**config.mk**
```make
export PLATFORM = ihp-sg13g2
export DESIGN_NAME = mips_multicycle_ctrl
export DESIGN_NICKNAME = d
export VERILOG_FILES = /design/src/rtl/mips_multicycle_ctrl.sv
export SDC_FILE = /design/constraint.sdc
export NUM_CORES = 1
export LEC_CHECK = 0
export CORE_MARGIN = 20
export CORE_UTILIZATION = 60
export DETAILED_ROUTE_END_ITERATION = 10
export DONT_BUFFER_PORTS = 1
export PLACE_DENSITY = 0.79
export SYNTH_ARGS = -nofsm -noshare
export SYNTH_HDL_FRONTEND = slang
export SYNTH_SLANG_ARGS = --single-unit
```
**constraint.sdc**
```tcl
create_clock -name clk -period 2 [get_ports clk]
set_input_delay 0.5 -clock clk [delete_from_list [all_inputs] [get_ports clk]]
set_output_delay 0.5 -clock clk [all_outputs]
set_load 0.01 [all_outputs]
```
**src/rtl/mips_multicycle_ctrl.sv**
```systemverilog
// mips_multicycle_ctrl: multicycle MIPS control FSM driving ALU controls, datapath enables and a retired-instruction counter.
module mips_multicycle_ctrl #(
  parameter int CNT_W = 32
) (
  input  logic             clk,
  input  logic             rst_n,
  input  logic [5:0]       opcode,
  input  logic [5:0]       funct,
  input  logic             alu_zero,
  input  logic             mem_ready,
  output logic [1:0]       select_aluPerformance,
  output logic             select_anotherAluSource,
  output logic             ext_op,
  output logic             ir_write,
  output logic             pc_en,
  output logic             mem_read,
  output logic             mem_write,
  output logic             reg_write,
  output logic             reg_dst,
  output logic             mem_to_reg,
  output logic [1:0]       pc_src,
  output logic             illegal,
  output logic [CNT_W-1:0] retired_count
);
  typedef enum logic [3:0] {
    FETCH, DECODE, EXEC_R, EXEC_I, MEM_ADDR, MEM_RD, MEM_WR,
    WB_ALU, WB_MEM, BRANCH, JUMP, ILLEGAL
  } state_t;

  state_t state, nextState;

  logic isRType, isAddu, isSubu, isOri, isLui, isLw, isSw, isBeq, isJ, retire;
  logic [1:0] aluOp;

  assign isRType = opcode == 6'b000000;
  assign isAddu  = isRType && funct == 6'b100001;
  assign isSubu  = isRType && funct == 6'b100011;
  assign isOri   = opcode == 6'b001101;
  assign isLui   = opcode == 6'b001111;
  assign isLw    = opcode == 6'b100011;
  assign isSw    = opcode == 6'b101011;
  assign isBeq   = opcode == 6'b000100;
  assign isJ     = opcode == 6'b000010;

  // Shared by EXEC_* and WB_ALU so write-back sees the same ALU result.
  assign aluOp = isRType ? (isSubu ? 2'b10 : 2'b00) : (isLui ? 2'b11 : 2'b01);

  assign retire = state == WB_ALU || state == WB_MEM || state == BRANCH ||
                  state == JUMP || (state == MEM_WR && mem_ready);

  always_ff @(posedge clk or negedge rst_n) begin
    if (!rst_n) begin
      state         <= FETCH;
      retired_count <= '0;
    end else begin
      state         <= nextState;
      retired_count <= retire ? retired_count + 1'b1 : retired_count;
    end
  end

  always_comb begin
    nextState = state;
    case (state)
      FETCH:    nextState = mem_ready ? DECODE : FETCH;
      DECODE:   nextState = (isAddu || isSubu) ? EXEC_R :
                            (isOri || isLui)   ? EXEC_I :
                            (isLw || isSw)     ? MEM_ADDR :
                            isBeq              ? BRANCH :
                            isJ                ? JUMP : ILLEGAL;
      EXEC_R:   nextState = WB_ALU;
      EXEC_I:   nextState = WB_ALU;
      MEM_ADDR: nextState = isLw ? MEM_RD : MEM_WR;
      MEM_RD:   nextState = mem_ready ? WB_MEM : MEM_RD;
      MEM_WR:   nextState = mem_ready ? FETCH : MEM_WR;
      WB_ALU:   nextState = FETCH;
      WB_MEM:   nextState = FETCH;
      BRANCH:   nextState = FETCH;
      JUMP:     nextState = FETCH;
      default:  nextState = ILLEGAL;
    endcase
  end

  // Outputs are forced quiet while reset is held so nothing is written.
  always_comb begin
    select_aluPerformance   = 2'b00;
    select_anotherAluSource = 1'b0;
    ext_op                  = 1'b0;
    ir_write                = 1'b0;
    pc_en                   = 1'b0;
    mem_read                = 1'b0;
    mem_write               = 1'b0;
    reg_write               = 1'b0;
    reg_dst                 = 1'b0;
    mem_to_reg              = 1'b0;
    pc_src                  = 2'b00;
    illegal                 = 1'b0;
    if (rst_n) begin
      case (state)
        FETCH: begin
          mem_read = 1'b1;
          ir_write = mem_ready;
          pc_en    = mem_ready;
        end
        EXEC_R, EXEC_I: begin
          select_aluPerformance   = aluOp;
          select_anotherAluSource = !isRType;
        end
        WB_ALU: begin
          select_aluPerformance   = aluOp;
          select_anotherAluSource = !isRType;
          reg_write               = 1'b1;
          reg_dst                 = isRType;
        end
        MEM_ADDR, MEM_RD, MEM_WR: begin
          select_anotherAluSource = 1'b1;
          ext_op                  = 1'b1;
          mem_read                = state == MEM_RD;
          mem_write               = state == MEM_WR;
        end
        WB_MEM: begin
          reg_write  = 1'b1;
          mem_to_reg = 1'b1;
        end
        BRANCH: begin
          select_aluPerformance = 2'b10;
          ext_op                = 1'b1;
          pc_src                = 2'b01;
          pc_en                 = alu_zero;
        end
        JUMP: begin
          pc_src = 2'b10;
          pc_en  = 1'b1;
        end
        ILLEGAL: illegal = 1'b1;
        default: ;
      endcase
    end
  end
endmodule

```
==> results of run 1 <==
==> power by group <==
part	internal [µW]	total, µW	switching, µW
Sequential	1090	1200	106
Clock	171	329	158
Combinational	162	409	246
==> cell families (layout without fill, tap and decap cells) <==
family                    Yosys count  count (layout)  synth area share, %
and+or+nand+nor                   111             111                 28.3
DFF                                36              36                 46.8
xor gates and xnor gates           32              32                 12.3
AOI/OAI and AO/OA                  24              24                 6.30
buffers and inverters              32              47                 6.30
==> worst max-delay path, stage by stage <==
cell      delay (ns)
or4_1           0.22
nand3b_1        0.13
nor4_1          0.20
a221oi_1        0.13
nor2_1          0.14
==> area by class of cell <==
type	instances	area (µm²)	share of cell area [%]
Multi-Input combinational cell	167	1770	45.5
Sequential cell	36	1760	45.3
Clock buffer	9	131	3.36
Inverter	22	120	3.08
Timing Repair Buffer	12	87.1	2.24
Clock inverter	4	21.8	0.559
==> worst max path at each step <==
stage | startpoint | endpoint | depth (start not counted)
CTS | opcode[0] | select_aluPerformance[1] | 5
finish | opcode[0] | select_aluPerformance[1] | 5
global route | opcode[0] | select_aluPerformance[1] | 5
global placement | opcode[0] | select_aluPerformance[1] | 5
floorplan | opcode[0] | select_aluPerformance[1] | 5
detailed placement | opcode[0] | select_aluPerformance[1] | 5
==> flip-flops by register name (all words and copies together), names as in the netlist <==
| name | count |
|---|---|
| retired_count | 32 |
| state | 4 |
==> per-stage QoR <==
step	hold WS (ns)	total power [µW]	util (%)
final	0.319	1930	65.4
after global placement	0.309	1610	62.9
after global routing	0.339	2040	65.4
after CTS	0.326	1950	65.4
after floorplan	0.281	1530	-
after detailed placement	0.309	1620	62.9
==> metal layers <==
layer	up-vias	global-route usage, %	wire, µm
Metal5	-	0	0
Metal4	0	0	55
Metal3	16	9.47	2720
Metal2	686	16.5	3390
Metal1	837	-	-
==> layout by cell type, fill, tap and decap left out, drive strengths merged <==
master	n
dfrbpq	36
inv	26
nand2	21
nor2	21
nor3	21
buf	21
xor2	18
xnor2	14
o21ai	13
nor4	13
nand3	9
a21oi	6
nor2b	6
or2	5
nand4	3
a22oi	3
nand2b	3
and2	3
or4	2
and3	2
a21o	1
nand3b	1
a221oi	1
or3	1
==> impl_metrics.csv, run 1 <==
group,metric,value,unit
cells_and_area,instances_no_fill,250,
min_path,hold_path.class,"flop to flop",
grt,overflow,0,
placed_design,dpl.hpwl,4.90,mm
placed_design,port_buffers,0,
synthesis,yosys_warnings,1,
synthesis,yosysTopAreaCell,"dfrbpq_1",
timing,slew_viol_final,0,
placed_design,gp_congestion,0.556,
synthesis,ys_top_cells_by_area,"dfrbpq_1 47%, xor2_1 6.9%, xnor2_1 5.4%",
grt,grt_max_degree,43,
placed_design,dp_cells,237,
timing,min_period,1.82,ns
worst_setup_path,timing.rr.start,"state[0]",
worst_setup_path,endpoint_kind,"output pin",
floorplan,coreArea,5950,µm²
timing,worstMarginPinSlew,0.403,ns
synthesis,synth-main-ff-cell,"dfrbpq_1",
cells_and_area,antenna_cells,0,
floorplan,die_w,119,µm
floorplan,dieArea,14200,µm²
pwr,ir_drop,3.16,mV
run,drv_cap,0,
worst_setup_path,r2r_cells,7,
synthesis,syn_nets,251,
clock_network,clk_pin_slew,0.04,ns
grt,grt_pass1_vias,1550,
clock_network,cts_root_buf,"buf_4",
synthesis,synth_common_cells,"36 x dfrbpq_1, 22 x inv_1, 21 x nand2_1, 21 x nor2_1, 21 x nor3_1",
worst_setup_path,crit_arrival,1.32,ns
timing,fin_skew,0.00372,ns
min_path,min_to,"retired_count[31]",
synthesis,synth_top_area_share,46.8,%
clock_network,clk_latency,0.22,ns
synthesis,syn_area_per_cell,16.1,µm²
worst_setup_path,path_class,"primary input to output pin",
worst_setup_path,crit_required,1.50,ns
clock_network,cts_tree,"built",
clock_network,cts_buffers,9,
floorplan,io_pins,62,
timing,setup_ws,0.176,ns
grt,grt_pass1_wl,9.74,mm
grt,antenna_found_initial,0,
cells_and_area,synthToLayoutAreaGrowth,3.22,%
timing,fmax,548,MHz
route,wirelength,6.17,mm
timing,post-route-period-util,91.2,%
min_path,hold_start,"retired_count[31]",
synthesis,synth_cells,235,
clock_network,h-tree-depth,3,
floorplan,start_util,63.4,%
synthesis,synth.yosys.seq_area_share,46.8,%
clock_network,cts_resized,0,
synthesis,synth_cell_types,30,
route,vias,1539,
timing,drv_fanout,0,
route,drt_pass1_iterations,4,
worst_setup_path,reg2reg_slack,0.40,ns
cells_and_area,fin_nets,264,
timing,final_hold_viol_count,0,
cells_and_area,final_layout_size_suffix_gt1_share,8.00,%
cells_and_area,stdcell_area,3890,µm²
route,avgViaCountPerCell,6.16,
route,drt_iter0_markers,43,
floorplan,tap_cells,0,
placed_design,dpl_cell_area,3740,µm²
pwr,power.leakage,0.148,µW
synthesis,syn_area,3770,µm²
clock_network,cts_hold_buf,0,
floorplan,rows,20,
pwr,powerDensity,497,nW/µm²
timing,setup_viol,0,
timing,maxSlewHeadroom,83.9,%
clock_network,clockBufferDepth,2,
placed_design,pre_cts_slack,0.176,ns
worst_setup_path,r2r-end,"retired_count[19]",
clock_network,postCtsSetupRepairBufs,0,
route,drc,0,
run_status,status,"finished, final reports clean",
synthesis,synth-seq-cells,36,
floorplan,dieHeight,119,µm
timing,rsz0062_at_grt,"false",
synthesis,yosysMostFrequentCell,"dfrbpq_1",
worst_setup_path,worstPathMaxFanout,3,
min_path,hold_depth,1,
route,routedWlPerCell,24.7,µm
route,ant_nets,0,
worst_setup_path,start_kind,"primary input",
cells_and_area,n_fill_cell,284,
grt,grt.total_usage,6.27,%
timing,setup_tns,0,ns
clock_network,cts_num_sinks,36,
Note: power is estimated with default switching activity, not from simulation.
==> inputs of run 2 (changes only) <==
==> constraint.sdc (replaced) <==
create_clock -name clk -period 2 [get_ports clk]
set_input_delay 0.3 -clock clk [delete_from_list [all_inputs] [get_ports clk]]
set_output_delay 0.3 -clock clk [all_outputs]
set_load 0.01 [all_outputs]
==> run 2 against run 1 <==
Compared with the run above:
- core utilization decreased by 0.37 points
- via count increased by 0.45%
- register-to-register slack improved by 0.15 ns
- critical path depth unchanged
- total power decreased by 0.48%
==> impl_metrics.csv, run 2 (synthesized netlist as in run 1, its figures left out) <==
group,metric,value,unit
pwr,power_frac_clock,16.8,%
min_path,hold_path.class,"primary input to asynchronous set/reset pin",
route,drc,0,
pwr,report.power.total,1930,µW
floorplan,io_pins,62,
route,dr_wl_metal3,2.76,mm
floorplan,dieHeight,119,µm
worst_setup_path,reg2reg_slack,0.55,ns
placed_design,port_buffers,0,
worst_setup_path,crit_arrival,1.24,ns
timing,maxSlewHeadroom,84.2,%
cells_and_area,top_register,"retired_count",
worst_setup_path,crit_required,1.70,ns
grt,overflow,0,
floorplan,tap_cells,0,
worst_setup_path,r2r_cells,6,
clock_network,cts_resized,0,
route,routed.top_layer,"Metal4",
run,drv_cap,0,
cells_and_area,top_regs,"retired_count: 32 flops, state: 4 flops",
run_status,status,"finished, final reports clean",
pwr,switching_share,26.0,%
timing,setup_tns,0,ns
cells_and_area,antenna_cells,0,
route,vias,1546,
route,wirelength,6.25,mm
pwr,power.leakage,0.147,µW
clock_network,clockBufferDepth,2,
grt,antenna_found_initial,0,
worst_setup_path,start_kind,"flop",
timing,fmax,647,MHz
timing,post-route-period-util,77.2,%
timing,setup_viol,0,
clock_network,cts_root_buf,"buf_4",
cells_and_area,seq_area,1760,µm²
grt,grt_pass1_wl,10.0,mm
route,ant_nets,0,
pwr,pwr-share-seq,61.9,%
worst_setup_path,crit_start,"state[0]",
floorplan,dieArea,14200,µm²
clock_network,h-tree-depth,3,
clock_network,cts_tree,"built",
route,drt_iter0_markers,95,
cells_and_area,final_cell_mix,"36 x dfrbpq_1, 26 x inv_1, 21 x nand2_1, 21 x nor2_1, 21 x nor3_1",
grt,grt.total_usage,6.45,%
timing,worstMarginPinSlew,0.396,ns
cells_and_area,utilization,65.1,%
clock_network,cts_buffers,9,
cells_and_area,final_layout_size_suffix_gt1_share,8.10,%
timing,rsz0062_at_grt,"false",
clock_network,cts_num_sinks,36,
floorplan,die_w,119,µm
worst_setup_path,endpoint_kind,"output pin",
cells_and_area,fin_nets,261,
placed_design,dpl.hpwl,4.91,mm
worst_setup_path,cp-endpoint,"select_aluPerformance[1]",
worst_setup_path,worstPathMaxFanout,7,
route,drt_pass1_iterations,4,
route,avgViaCountPerCell,6.26,
clock_network,cts_hold_buf,0,
pwr,powerDensity,497,nW/µm²
clock_network,postCtsSetupRepairBufs,0,
timing,fin_skew,0.00404,ns
route,wl_metal4,190,µm
route,routedWlPerCell,25.3,µm
pwr,p_comb_share,21.3,%
worst_setup_path,r2r-end,"retired_count[25]",
grt,grt_pass1_vias,1616,
clock_network,clk_pin_slew,0.04,ns
cells_and_area,final_common_cell,"dfrbpq_1",
route,wl_metal2,3.30,mm
worst_setup_path,path_class,"flop to output pin",
cells_and_area,largest_reg_flops,32,
clock_network,clk_latency,0.22,ns
pwr,ir_drop,4.09,mV
placed_design,gp_congestion,0.555,
pwr,p_int,1420,µW
cells_and_area,n_fill_cell,294,
cells_and_area,multi_input_area,1770,µm²
grt,grt_max_degree,43,
floorplan,rows,20,
timing,drv_fanout,0,
floorplan,coreArea,5950,µm²
timing,slew_viol_final,0,
pwr,p_switching,501,µW
cells_and_area,synthToLayoutAreaGrowth,2.65,%
timing,min_period,1.54,ns
floorplan,start_util,63.4,%
timing,final_hold_viol_count,0,
worst_setup_path,timing.rr.start,"state[2]",
-- run 2: critical path, stage by stage, from the launching register on --
cell and delay, ns:
dfrbpq_1 0.26, buf_1 0.18, nor2b_1 0.23, and2_1 0.16, o21ai_1 0.07, nor2_1 0.12
-- run 2: final cells by class --
| type | count | share of cell area, % |
|---|---|---|
| inverters | 22 | 3.09 |
| multi-input cells | 167 | 45.7 |
| clock inverters | 4 | 0.562 |
| clock buffers | 9 | 3.37 |
| flip-flops and latches | 36 | 45.5 |
| repair buffers | 9 | 1.69 |
-- run 2: worst min-delay path by stage --
| stage | startpoint | to | depth (start not counted) |
|---|---|---|---|
| 4_1_cts | rst_n | retired_count[4] | 0 |
| 2_1_floorplan | retired_count[31] | retired_count[31] | 1 |
| 6_report | rst_n | retired_count[4] | 0 |
| 3_5_place_dp | retired_count[31] | retired_count[31] | 1 |
| 5_1_grt | rst_n | retired_count[4] | 0 |
| 3_3_place_gp | retired_count[31] | retired_count[31] | 1 |
-- run 2: power by group through the flow --
stage               registers [µW]  logic, µW  clock network, µW
CTS                           1200        410                333
global route                  1210        466                362
global placement              1210        399                  0
floorplan                     1170        362                  0
finish                        1190        410                324
detailed placement            1210        409                  0
-- run 2: metrics by stage --
step | instance area [µm²] | hold WS, ns | setup slack [ns] | std cells
after CTS | 3870 | 0.186 | 0.427 | 247
after detailed placement | 3720 | 0.308 | 0.482 | 234
after global placement | 3720 | 0.308 | 0.499 | 234
final | 3870 | 0.178 | 0.455 | 247
after floorplan | 3770 | 0.281 | 0.605 | 235
after global routing | 3870 | 0.174 | 0.309 | 247
-- run 2: metal layers --
metal	GRT usage, %	vias to the layer above
Metal2	16.8	676
Metal3	9.68	29
Metal4	0.272	0
Metal5	0	-
Metal1	-	841
==> inputs of run 3 (changes only) <==
--- a/config.mk
+++ b/config.mk
@@ -6,10 +6,10 @@
 export NUM_CORES = 1
 export LEC_CHECK = 0
 export CORE_MARGIN = 20
-export CORE_UTILIZATION = 60
+export CORE_UTILIZATION = 56
 export DETAILED_ROUTE_END_ITERATION = 10
 export DONT_BUFFER_PORTS = 1
-export PLACE_DENSITY = 0.79
+export PLACE_DENSITY = 0.77
 export SYNTH_ARGS = -nofsm -noshare
 export SYNTH_HDL_FRONTEND = slang
 export SYNTH_SLANG_ARGS = --single-unit
==> constraint.sdc (replaced) <==
create_clock -name clk -period 1.32 [get_ports clk]
set_input_delay 0.198 -clock clk [delete_from_list [all_inputs] [get_ports clk]]
set_output_delay 0.198 -clock clk [all_outputs]
set_load 0.01 [all_outputs]
==> run 3 against run 2 <==
Compared with the run above:
- largest cell class unchanged
- setup slack lost 0.43 ns
- die area increased by 4.7%
- routed wire length rose by 11%
- total power rose by 61%
- register-to-register slack got worse by 0.52 ns
- cell count up 13%
- non-clock buffer count up 31
- global-route usage shrank 0.16 points
- critical endpoint is now retired_count[28]
- via count is 6.7% higher
- core utilization barely moved
==> impl_metrics.csv, run 3 (synthesized netlist as in run 1, its figures left out) <==
group,metric,value,unit
worst_setup_path,cp_cell_sequence,"inv_1, or3_2, or4_2, buf_1, nor4_2, xor2_1",
clock_network,clk_latency,0.22,ns
timing,fmax,775,MHz
worst_setup_path,crit_start,"retired_count[9]",
worst_setup_path,endpoint_kind,"flop",
route,wl_metal2,4.00,mm
cells_and_area,stdcell_area,4210,µm²
grt,grt_pass1_wl,10.3,mm
route,routedWlPerCell,25.0,µm
worst_setup_path,slowest_stage,"or4_2",
route,routed.top_layer,"Metal4",
cells_and_area,top_regs,"retired_count: 32 flops, state: 4 flops",
floorplan,start_util,58.2,%
cells_and_area,largest_reg_flops,32,
worst_setup_path,crit_required,1.40,ns
route,ant_nets,0,
clock_network,clockBufferDepth,2,
cells_and_area,fin_nets,292,
cells_and_area,final_layout_size_suffix_gt1_share,15.8,%
timing,worstMarginPinSlew,0.232,ns
route,vias,1649,
floorplan,dieArea,14900,µm²
route,drt_pass1_iterations,4,
pwr,p_switching,838,µW
worst_setup_path,slowest_delay,0.26,ns
route,avgViaCountPerCell,5.93,
timing,setup_viol,0,
cells_and_area,synthToLayoutAreaGrowth,11.7,%
cells_and_area,seq_area,1770,µm²
placed_design,dpl.hpwl,5.18,mm
pwr,power.leakage,0.163,µW
clock_network,cts_tree,"built",
timing,drv_fanout,0,
worst_setup_path,path_delay_family,"simple AND/OR/NAND/NOR gates",
route,dr_wl_metal3,2.88,mm
floorplan,dieHeight,122,µm
floorplan,coreArea,6480,µm²
route,wirelength,6.96,mm
worst_setup_path,timing.rr.start,"retired_count[9]",
pwr,p_int,2260,µW
pwr,powerDensity,735,nW/µm²
floorplan,tap_cells,0,
worst_setup_path,crit_buf_inv,2,
clock_network,clk_pin_slew,0.04,ns
timing,fin_skew,0.00377,ns
placed_design,dpl_cell_area,3860,µm²
floorplan,io_pins,62,
cells_and_area,final_common_cell,"dfrbpq_1",
worst_setup_path,worstPathMaxFanout,5,
route,drt_iter0_markers,93,
pwr,ir_drop,4.98,mV
pwr,power_frac_clock,16.3,%
clock_network,cts_hold_buf,0,
placed_design,gp_congestion,0.523,
placed_design,port_buffers,0,
cells_and_area,utilization,65.0,%
grt,grt_max_degree,43,
pwr,p_comb_share,26.4,%
run_status,status,"finished, final reports clean",
cells_and_area,n_fill_cell,321,
grt,overflow,0,
cells_and_area,final_cell_mix,"33 x dfrbpq_1, 31 x buf_1, 25 x inv_1",
cells_and_area,multi_input_area,1830,µm²
run,drv_cap,0,
timing,setup_tns,0,ns
worst_setup_path,start_kind,"flop",
pwr,pwr-share-seq,57.3,%
clock_network,cts_buffers,9,
timing,maxSlewHeadroom,90.7,%
grt,grt_pass1_vias,1651,
route,wl_metal4,78,µm
floorplan,rows,21,
min_path,hold_path.class,"primary input to asynchronous set/reset pin",
clock_network,cts_root_buf,"buf_4",
timing,hold_ws,0.0737,ns
floorplan,die_w,122,µm
route,drc,0,
timing,post-route-period-util,97.8,%
worst_setup_path,crit_arrival,1.37,ns
timing,slew_viol_final,0,
grt,antenna_found_initial,0,
pwr,switching_share,27.0,%
worst_setup_path,path_class,"flop to flop",
clock_network,cts_num_sinks,36,
cells_and_area,antenna_cells,0,
timing,min_period,1.29,ns
cells_and_area,top_register,"retired_count",
timing,final_hold_viol_count,0,
grt,grt.total_usage,6.30,%
clock_network,h-tree-depth,3,
[run 3: metrics by stage]
step                instances  power [µW]  worst slack (ns)
global placement          251        2460            0.0764
global route              278        3270           -0.0157
detailed placement        251        2470            0.0522
CTS                       264        3000           0.00851
floorplan                 235        2310             0.129
finish                    278        3100            0.0290
[run 3: worst paths after layout]
kind,end,slack (ns),depth (start not counted)
min in group clk,state[0],0.15,2
min reg2reg,retired_count[22],0.32,1
max in group asynchronous,state[2],1.22,0
min,retired_count[0],0.07,0
max,retired_count[28],0.03,6
max reg2reg,retired_count[28],0.03,6
[run 3: final cells by class]
| type | count | share of cell area [%] |
|---|---|---|
| Clock buffer | 9 | 3.10 |
| Clock inverter | 4 | 0.517 |
| Inverter | 22 | 2.89 |
| Multi-Input combinational cell | 167 | 43.4 |
| Sequential cell | 36 | 42.0 |
| Timing Repair Buffer | 40 | 8.14 |
[run 3: worst reg2reg max path: stages (launching register included)]
cell      delay, ns
dfrbpq_1       0.21
inv_1          0.08
or3_2          0.23
or4_2          0.26
buf_1          0.09
nor4_2         0.12
xor2_1         0.16
[run 3: power groups by stage]
stage / Combinational, µW / Clock (µW) / Sequential (µW)
floorplan: 549 / 0 / 1770
global placement: 680 / 0 / 1780
detailed placement: 685 / 0 / 1790
CTS: 706 / 520 / 1770
global route: 916 / 561 / 1790
finish: 818 / 505 / 1780
[run 3: per-layer routing]
layer,track usage [%],vias up
Metal5,0,-
Metal4,0,0
Metal3,9.88,10
Metal2,16.1,744
Metal1,-,895
[run 3: what timing repair did]
item	4_1_cts	5_1_grt
endpoints found under the setup margin	6	21
setup buffers	0	14
pin swaps	0	4
resized for setup	5	18
